===== config.mk =====
export PLATFORM = ihp-sg13g2
export DESIGN_NAME = seq_detector_param
export DESIGN_NICKNAME = d
export VERILOG_FILES = /design/src/rtl/seq_detector_param.sv
export SDC_FILE = /design/constraint.sdc
export NUM_CORES = 1
export LEC_CHECK = 0
export BUFFER_PORTS_ARGS = -buffer_cell sg13g2_buf_2
export CORE_UTILIZATION = 37
export DETAILED_ROUTE_END_ITERATION = 10
export SLEW_MARGIN = 20
export SYNTH_ARGS = -nofsm -noshare
export SYNTH_HDL_FRONTEND = slang
export SYNTH_SLANG_ARGS = --single-unit

===== constraint.sdc =====
create_clock -name clk -period 1.35 [get_ports clk]
set_input_delay 0.0675 -clock clk [delete_from_list [all_inputs] [get_ports clk]]
set_output_delay 0.0675 -clock clk [all_outputs]
set_load 0.05 [all_outputs]

===== src/rtl/seq_detector_param.sv =====
// Parametrised Moore sequence detector for the serial front end.
// It matches a compile-time pattern, supports overlap or non-overlap matching, and keeps a saturating match count.
module seq_detector_param #(
  parameter int                   PATTERN_W = 4,
  parameter logic [PATTERN_W-1:0] PATTERN   = 4'b1010,
  parameter int                   CNT_W     = 8
) (
  input  logic             clk,
  input  logic             rst_n,
  input  logic             x,
  input  logic             en,
  input  logic             overlap,
  input  logic             clr,
  output logic             z,
  output logic [CNT_W-1:0] match_cnt
);

  generate
    if (PATTERN_W < 2 || PATTERN_W > 16) begin : g_bad_pattern_w
      $fatal(1, "seq_detector_param: PATTERN_W must be in 2..16");
    end
    if (CNT_W < 1 || CNT_W > 16) begin : g_bad_cnt_w
      $fatal(1, "seq_detector_param: CNT_W must be in 1..16");
    end
  endgenerate

  localparam int                FILL_W    = $clog2(PATTERN_W + 1);
  localparam logic [FILL_W-1:0] FILL_FULL = FILL_W'(PATTERN_W);
  localparam logic [CNT_W-1:0]  CNT_MAX   = '1;

  logic [PATTERN_W-1:0] hist;
  logic [PATTERN_W-1:0] hist_n;
  logic [FILL_W-1:0]    fill;
  logic [FILL_W-1:0]    fill_n;
  logic                 hit;

  function automatic logic [FILL_W-1:0] fill_sat_inc(input logic [FILL_W-1:0] f);
    return (f == FILL_FULL) ? f : f + 1'b1;
  endfunction

  function automatic logic [CNT_W-1:0] cnt_sat_inc(input logic [CNT_W-1:0] c);
    return (c == CNT_MAX) ? c : c + 1'b1;
  endfunction

  // The fill gate keeps stale zeros in hist from matching an all-zero pattern.
  always_comb begin
    hist_n = {hist[PATTERN_W-2:0], x};
    fill_n = fill_sat_inc(fill);
    hit    = (fill_n == FILL_FULL) && (hist_n == PATTERN);
  end

  // Registered state and outputs: z depends only on flops.
  always_ff @(posedge clk or negedge rst_n) begin
    if (!rst_n) begin
      hist      <= '0;
      fill      <= '0;
      z         <= 1'b0;
      match_cnt <= '0;
    end else if (clr) begin
      hist      <= '0;
      fill      <= '0;
      z         <= 1'b0;
      match_cnt <= '0;
    end else if (!en) begin
      z <= 1'b0;
    end else begin
      hist <= hist_n;
      z    <= hit;
      fill <= (hit && !overlap) ? '0 : fill_n;
      if (hit) match_cnt <= cnt_sat_inc(match_cnt);
    end
  end

endmodule


==> run_results.csv, run 1 <==
group,metric,value,unit
placed_design,io_buffers,14,
synthesis,synthFlopType,"dfrbpq_1",
synthesis,synth_area,1590,sq um
setup_path,crit_type,"reg2reg",
synthesis,ys_ff_latch,15,
cts,cts_buffers,5,
setup_path,worstPathRequired,1.42,ns
timing,worst_slew_pin_slew,0.317,ns
power_and_ir_drop,power.density,519,nW/um^2
setup_path,crit_arrival,1.20,ns
route,wl,2980,microns
synthesis,yosys-top-cells-area,"dfrbpq_1 (46%), nand3_1 (6.8%), nand2_1 (5.9%)",
worst_hold_path,hold_path.class,"in2reg",
setup_path,cp_slowest_stage_delay,0.34,ns
status,status,"completed",
synthesis,synthDominantCellAreaShare,46.2,%
timing,setup_violations,0,
timing,rsz0062_at_grt,"false",
synthesis,synth_xor_area_share,0.912,%
synthesis,synth_common_cells,"dfrbpq_1 (15), nand2_1 (13), nand3_1 (12), a21oi_1 (8), nor2b_1 (8)",
layout,nets,136,
cts,root_buffer,"buf_2",
setup_path,path_buf_inv,0,
floorplanning,start_util,40.3,%
global_routing,antenna_found_initial,0,
setup_path,cp_top_family,"simple AND/OR/NAND/NOR gates",
synthesis,synth_largest_area_cell,"dfrbpq_1",
route,metal3_length,1350,microns
placed_design,pre_cts_ws,0.267,ns
layout,nFillCells,246,
global_routing,grt_pass1_wl,4960,microns
timing,fanout_violations,0,
floorplanning,num_tap_cells,0,
timing,drv_slew,0,
synthesis,yosys.cell_types.count,24,
route,drt_first_pass_iters,4,
route,num_vias,810,
route,drtIter0Drc,86,
synthesis,yosys_warnings,1,
cts,ctsResizeCount,0,
synthesis,synth-compound-area-share,10.8,%
timing,setup_ws,0.223,ns
route,ant_nets,0,
synthesis,synth_most_common_cell,"dfrbpq_1",
setup_path,worstPathCellList,"nand4_1 -> nor4_1 -> a21oi_1 -> nand3_1",
layout,layout-drive-gt1-share,17.1,%
timing,relSlewSlack,87.3,%
cts,path_clk_slew,0.05,ns
global_routing,overflow,0,
power_and_ir_drop,ir_worst_vdd,4.82,mV
synthesis,synthMuxAreaShare,1.25,%
synthesis,syn_nets,114,
power_and_ir_drop,p_leak,141,nW
global_routing,grt_pass1_vias,816,
layout,area_growth,10.9,%
timing,hold_viol,0,
route,detail_route.wl_per_cell,23.1,microns
synthesis,ys_seq_area_share,46.2,%
timing,fin_setup_tns,0,ns
route,wl_metal2,1590,microns
floorplanning,die_h,101,microns
synthesis,synth-simple-area-share,34.9,%
synthesis,syn_inst,108,
setup_path,worstSetupStartpointType,"register",
placed_design,place_congestion,0.455,
timing,timing.final.crit_share,83.5,%
synthesis,syn_avg_cell_area,14.7,sq um
setup_path,crit_slowest_cell,"nor4_1",
timing,fin_crit,1.13,ns
floorplanning,io_pins,15,
synthesis,synth_comb_area_leader,"simple AND/OR/NAND/NOR gates",
setup_path,path_max_fanout,8,
power_and_ir_drop,total_power,0.915,mW
route,via_per_inst,6.28,
timing,fin_skew,0.00511,ns
job,maxCapViolCount,0,
timing,max_freq,888,MHz
route,wl_metal4,36,microns
setup_path,end_kind,"register",
cts,insertion_delay,0.19,ns
layout,regArea,735,sq um
global_routing,grt_start_max_net_pins,9,
floorplanning,dieArea,10100,sq um
layout,fin_area,1770,sq um
cts,post-cts-setup-buffers,0,
cts,ctsHoldBuffers,0,
cts,clock_sinks,15,
layout,n_antenna_cell,0,
placed_design,dp_hpwl,2300,microns
cts,tritoncts,"built",
cts,clockBufferDepth,2,
layout,multiInputGateArea,762,sq um
floorplanning,core.rowCount,16,
global_routing,grt_usage,4.78,%
cts,ctsHtreeMaxLevel,2,
route,drc,0,
floorplanning,fp.dieW,101,microns
placed_design,placed_area,1710,sq um
floorplanning,core_area,3950,sq um
## path summary, 6_finish.rpt
kind	from	end	cells after the start	slack (ns)
max in group asynchronous	rst_n	hist[0]$_DFFE_PN0P_	2	0.91
hold reg to reg	hist[1]$_DFFE_PN0P_	hist[2]$_DFFE_PN0P_	2	0.32
setup reg to reg	match_cnt[0]$_DFFE_PN0P_	match_cnt[3]$_DFFE_PN0P_	4	0.22
hold / removal	clr	match_cnt[7]$_DFFE_PN0P_	2	0.05
min in group asynchronous	rst_n	match_cnt[3]$_DFFE_PN0P_	1	0.13
setup / recovery	match_cnt[0]$_DFFE_PN0P_	match_cnt[3]$_DFFE_PN0P_	4	0.22
## stage by stage
stage	utilization, %	instances	hold WS, ns
floorplan	-	108	0.165
finish	44.7	129	0.0540
detailed placement	43.4	123	0.253
global route	44.7	129	0.0404
global placement	43.4	123	0.251
CTS	44.7	129	0.0481
## state kept, by name (all words and copies together), names as in the netlist
name	cells
z	1
match_cnt	8
hist	3
fill	3
## layout by cell type (no fill, tap or decap), types with 7 or more instances in the layout
master,instances
buf_2,19
dfrbpq_1,15
nand2_1,13
nand3_1,12
nor2b_1,8
a21oi_1,8
buf_1,8
inv_1,7
nand4_1,7
o21ai_1,7
## per-layer routing
metal | up-vias | part of all wire (%) | track usage (%)
Metal5 | - | 0 | 0
Metal4 | 0 | 1.2 | 0
Metal3 | 15 | 45 | 7.16
Metal2 | 362 | 53 | 12.6
Metal1 | 433 | - | -
## logic make-up (layout without fill, tap and decap cells)
group | Yosys count | after routing
multiplexers | 1 | 1
XOR/XNOR | 1 | 1
flip-flops | 15 | 15
AO/OA/AOI/OAI | 18 | 18
buffers and inverters | 13 | 34
AND/OR/NAND/NOR | 60 | 60
## where the power goes
group | internal [mW] | switching [mW] | total, mW
clock network | 0.0754 | 0.105 | 0.180
logic | 0.0354 | 0.0588 | 0.0942
registers | 0.626 | 0.0150 | 0.641
## cell type report
type                       count  share of cell area [%]
clock buffer                   5                    2.57
clock inverter                 1                   0.308
sequential                    15                    41.6
timing repair buffer          22                    10.5
multi-input combinational     80                    43.2
inverter                       6                    1.85
No activity file was read; power rests on OpenSTA's default activity.
==> inputs of run 2 (changes only) <==
Clock period 1.35 ns to 1.1 ns, I/O delays scaled along.
==> run_results.csv, run 2 (synthesized netlist as in run 1, its figures left out) <==
group,metric,value,unit
layout,regArea,737,sq um
route,ant_nets,0,
route,detail_route.wl_per_cell,22.1,microns
global_routing,antenna_found_initial,0,
setup_path,worstReg2RegStart,"match_cnt[3]$_DFFE_PN0P_",
setup_path,worstSetupStartpointType,"register",
route,num_vias,874,
placed_design,dp_hpwl,2320,microns
cts,ctsHtreeMaxLevel,2,
route,drc,0,
timing,worst_slew_pin_slew,0.180,ns
timing,relSlewSlack,92.8,%
power_and_ir_drop,ir_worst_vdd,5.40,mV
floorplanning,core.rowCount,16,
layout,largestRegisters,"match_cnt x8, fill x3, hist x3",
floorplanning,die_h,101,microns
timing,fanout_violations,0,
floorplanning,num_tap_cells,0,
timing,fin_setup_tns,0,ns
job,maxCapViolCount,0,
layout,n_antenna_cell,0,
timing,drv_slew,0,
cts,path_clk_slew,0.05,ns
setup_path,crit_arrival,1.06,ns
power_and_ir_drop,p_int,0.910,mW
floorplanning,dieArea,10100,sq um
timing,hold_viol,0,
timing,fin_crit,1.02,ns
placed_design,place_congestion,0.472,
global_routing,overflow,0,
timing,max_freq,984,MHz
layout,nFillCells,243,
floorplanning,io_pins,15,
global_routing,grt_pass1_vias,859,
placed_design,io_buffers,14,
setup_path,worstPathRequired,1.14,ns
global_routing,grt_usage,4.72,%
route,drt_first_pass_iters,4,
setup_path,end_kind,"register",
layout,layout-drive-gt1-share,20.0,%
setup_path,rr_endpoint,"match_cnt[6]$_DFFE_PN0P_",
route,via_per_inst,6.24,
cts,tritoncts,"built",
timing,setup_violations,0,
timing,rsz0062_at_grt,"false",
worst_hold_path,hp-start,"clr",
timing,timing.final.crit_share,92.4,%
global_routing,grt_start_max_net_pins,9,
layout,final_common_cell,"buf_2",
worst_hold_path,hold_path.class,"in2reg",
layout,area_growth,17.1,%
setup_path,r2r_setup_slack,0.08,ns
cts,clock_sinks,15,
cts,cts_buffers,5,
route,drtIter0Drc,69,
power_and_ir_drop,power.density,605,nW/um^2
setup_path,path_max_fanout,7,
floorplanning,start_util,40.3,%
status,status,"completed",
layout,largest_register_ff_count,8,
power_and_ir_drop,p_leak,137,nW
setup_path,rr_worst_depth,5,
power_and_ir_drop,p_comb_share,11.3,%
setup_path,crit_type,"reg2reg",
worst_hold_path,min_delay_path_depth,2,
layout,layout_common_cells,"buf_2 (22), buf_1 (15), dfrbpq_1 (14)",
cts,insertion_delay,0.18,ns
power_and_ir_drop,p_clk_share,19.3,%
floorplanning,core_area,3950,sq um
cts,root_buffer,"buf_2",
power_and_ir_drop,switching_share,19.3,%
power_and_ir_drop,seq_power_share,69.4,%
layout,top_register,"match_cnt",
power_and_ir_drop,power.switching,0.217,mW
worst_hold_path,hold-path-endpoint,"match_cnt[7]$_DFFE_PN0P_",
layout,fin_util,47.2,%
layout,multiInputGateArea,766,sq um
placed_design,placed_area,1790,sq um
layout,nets,147,
floorplanning,fp.dieW,101,microns
timing,fin_skew,0.00822,ns
global_routing,grt_pass1_wl,5050,microns
route,wl,3100,microns
cts,clockBufferDepth,2,
layout,fin_area,1860,sq um
run 2: area by class of cell:
| class | count | share of cell area (%) |
|---|---|---|
| Sequential cell | 15 | 39.5 |
| Clock inverter | 1 | 0.292 |
| Clock buffer | 5 | 2.43 |
| Timing Repair Buffer | 33 | 14.9 |
| Multi-Input combinational cell | 80 | 41.1 |
| Inverter | 6 | 1.75 |
run 2: layer usage:
metal	routed length, microns	vias up	global-route usage, %
Metal1	-	457	-
Metal2	1580	391	12.1
Metal3	1390	26	7.39
Metal4	126	0	0
Metal5	0	-	0
run 2: worst max path at each step:
stage | cells past startpoint | endpoint | start | slack [ns]
finish | 5 | match_cnt[6]$_DFFE_PN0P_ | match_cnt[3]$_DFFE_PN0P_ | 0.08
global route | 6 | match_cnt[6]$_DFFE_PN0P_ | fill[1]$_DFFE_PN0P_ | 0.006
CTS | 5 | match_cnt[5]$_DFFE_PN0P_ | hist[2]$_DFFE_PN0P_ | 0.07
detailed placement | 6 | match_cnt[2]$_DFFE_PN0P_ | hist[2]$_DFFE_PN0P_ | 0.08
global placement | 5 | match_cnt[5]$_DFFE_PN0P_ | hist[2]$_DFFE_PN0P_ | 0.10
floorplan | 5 | match_cnt[6]$_DFFE_PN0P_ | match_cnt[2]$_DFFE_PN0P_ | 0.003
run 2: worst max-delay path, cell delays in order (launching register included):
cell      delay, ns
dfrbpq_1       0.22
nand4_1        0.14
buf_4          0.12
nor2_1         0.12
nand3_1        0.12
a221oi_1       0.17
run 2: per-stage QoR:
step                worst slack, ns  std cells  total power, mW  hold slack, ns
detailed placement           0.0844        131            0.919           0.229
finish                       0.0837        140             1.13          0.0418
global route                0.00640        140             1.17          0.0249
global placement              0.100        131            0.917           0.223
floorplan                   0.00344        108            0.873           0.152
CTS                          0.0680        137             1.13          0.0297
run 2: repair_timing:
action	4_1_cts	5_1_grt
hold buffers	0	0
setup buffers	0	3
resized for setup	0	2
endpoints found under the setup margin	0	3
run 2: power by group through the flow:
stage / clock network (mW) / registers [mW] / logic [mW]
2_1_floorplan: 0 / 0.821 / 0.0512
3_3_place_gp: 0 / 0.792 / 0.125
4_1_cts: 0.224 / 0.782 / 0.127
3_5_place_dp: 0 / 0.793 / 0.126
5_1_grt: 0.250 / 0.784 / 0.139
6_report: 0.217 / 0.783 / 0.128
==> inputs of run 3 (changes only) <==
Settings changed: REMOVE_ABC_BUFFERS set to 1.
==> run_results.csv, run 3 (synthesized netlist as in run 1, its figures left out) <==
group,metric,value,unit
status,status,"completed",
layout,n_antenna_cell,0,
power_and_ir_drop,p_leak,136,nW
layout,nFillCells,257,
setup_path,crit_arrival,1.04,ns
worst_hold_path,hp-start,"x",
timing,setup_ws,0.0939,ns
global_routing,grt_pass1_vias,818,
global_routing,grt_pass1_wl,4830,microns
route,wl_metal2,1640,microns
setup_path,path_buf_inv,1,
setup_path,cp.depth,5,
cts,clockBufferDepth,2,
setup_path,path_max_fanout,4,
layout,nets,143,
placed_design,dp_hpwl,2230,microns
route,drc,0,
placed_design,pre_cts_ws,0.0667,ns
timing,fanout_violations,0,
layout,layout-drive-gt1-share,19.1,%
timing,max_freq,994,MHz
route,detail_route.wl_per_cell,21.2,microns
layout,top_register,"match_cnt",
route,drt_first_pass_iters,4,
floorplanning,dieArea,10100,sq um
worst_hold_path,hold_path.class,"in2reg",
route,wl_metal4,27,microns
setup_path,end_kind,"register",
floorplanning,start_util,40.3,%
power_and_ir_drop,ir_worst_vdd,4.26,mV
global_routing,antenna_found_initial,0,
floorplanning,num_tap_cells,0,
worst_hold_path,min_delay_path_depth,3,
setup_path,crit_type,"reg2reg",
setup_path,worstPathRequired,1.13,ns
job,maxCapViolCount,0,
route,wl,2880,microns
route,num_vias,822,
cts,cts_buffers,5,
floorplanning,core.rowCount,16,
floorplanning,io_pins,15,
cts,tritoncts,"built",
timing,hold_viol,0,
layout,final_common_cell,"buf_2",
cts,root_buffer,"buf_2",
layout,largestRegisters,"match_cnt x8, fill x3, hist x3",
global_routing,grt_start_max_net_pins,9,
setup_path,worstPathCellList,"nand4_1 -> buf_2 -> nor2_1 -> nand3_1 -> a221oi_1",
setup_path,rr_worst_depth,5,
cts,insertion_delay,0.18,ns
placed_design,io_buffers,14,
timing,fin_skew,0.00543,ns
global_routing,overflow,0,
placed_design,post-place-cells,128,
setup_path,worstSetupStartpointType,"register",
placed_design,place_congestion,0.457,
timing,drv_slew,0,
timing,fin_crit,1.01,ns
layout,area_growth,14.8,%
layout,largest_register_ff_count,8,
layout,stdcell_count,136,
floorplanning,fp.dieW,101,microns
power_and_ir_drop,total_power,1.12,mW
global_routing,grt_usage,4.54,%
route,via_per_inst,6.04,
floorplanning,die_h,101,microns
timing,setup_violations,0,
timing,timing.final.crit_share,91.5,%
power_and_ir_drop,power.density,613,nW/um^2
route,ant_nets,0,
floorplanning,core_area,3950,sq um
timing,worst_slew_pin_slew,0.297,ns
timing,relSlewSlack,88.2,%
setup_path,worstReg2RegStart,"match_cnt[3]$_DFFE_PN0P_",
setup_path,crit_slowest_cell,"dfrbpq_1",
route,metal3_length,1210,microns
route,drtIter0Drc,53,
setup_path,cp_top_family,"simple AND/OR/NAND/NOR gates",
layout,layout_common_cells,"buf_2 (21), dfrbpq_1 (15), nand2_1 (13)",
cts,ctsHtreeMaxLevel,2,
setup_path,cp_slowest_stage_delay,0.22,ns
cts,path_clk_slew,0.05,ns
setup_path,timing.critical_path.from,"match_cnt[3]$_DFFE_PN0P_",
cts,clock_sinks,15,
run 3: cell types whose count changed in the layout (fill, tap and decap cells not counted):
cell / delta
buf_1: -3
and3_1: -1
and3_2: +1
buf_2: -1
dfrbpq_1: +1
dfrbpq_2: -1
nor2b_1: +1
nor2b_2: -1
run 3: what timing repair did:
| action | CTS | global route |
|---|---|---|
| hold buffers | 0 | 0 |
| hold endpoints to repair | 0 | 0 |
| setup buffers | 0 | 2 |
| gates resized for setup | 0 | 3 |
| endpoints found under the setup margin | 0 | 7 |
run 3: power by group:
group          switching, mW  total [mW]  internal [mW]
logic                 0.0721       0.117         0.0453
clock network          0.125       0.218         0.0925
registers             0.0170       0.786          0.768
total                  0.214        1.12          0.906
run 3: final timing paths:
check / endpoint / slack, ns
hold / removal: hist[0]$_DFFE_PN0P_ / 0.05
setup reg to reg: match_cnt[6]$_DFFE_PN0P_ / 0.09
min in group asynchronous: hist[0]$_DFFE_PN0P_ / 0.12
setup / recovery: match_cnt[6]$_DFFE_PN0P_ / 0.09
hold reg to reg: hist[2]$_DFFE_PN0P_ / 0.31
max in group asynchronous: match_cnt[4]$_DFFE_PN0P_ / 0.78
run 3: stage by stage:
| step | cell area [sq um] | hold slack (ns) | utilization [%] | setup TNS, ns |
|---|---|---|---|---|
| final | 1830 | 0.0521 | 46.3 | 0 |
| after global routing | 1830 | 0.0379 | 46.3 | -0.000491 |
| after CTS | 1800 | 0.0483 | 45.7 | 0 |
| after detailed placement | 1750 | 0.249 | 44.4 | 0 |
| after global placement | 1750 | 0.245 | 44.4 | 0 |
| after floorplan | 1530 | 0.108 | - | -0.512 |
run 3: final cells by class:
type                    count  area [sq um]  share of cell area (%)
multi-input cells          80           762                    41.7
clock buffers               5          45.4                    2.48
repair buffers             29           247                    13.5
clock inverters             1          5.44                   0.298
flip-flops and latches     15           735                    40.2
inverters                   6          32.7                    1.79
run 3: worst min-delay path, delay by kind of cell:
family	cells	cell delay [ns]
compound gates	1	0.05
buf+inv	1	0.06
simple gates	1	0.03
run 3: layer usage:
layer	global-route usage [%]	part of all wire, %	vias up
Metal1	-	-	453
Metal2	12.2	57	363
Metal3	6.64	42	6
Metal4	0	0.94	0
Metal5	0	0	-
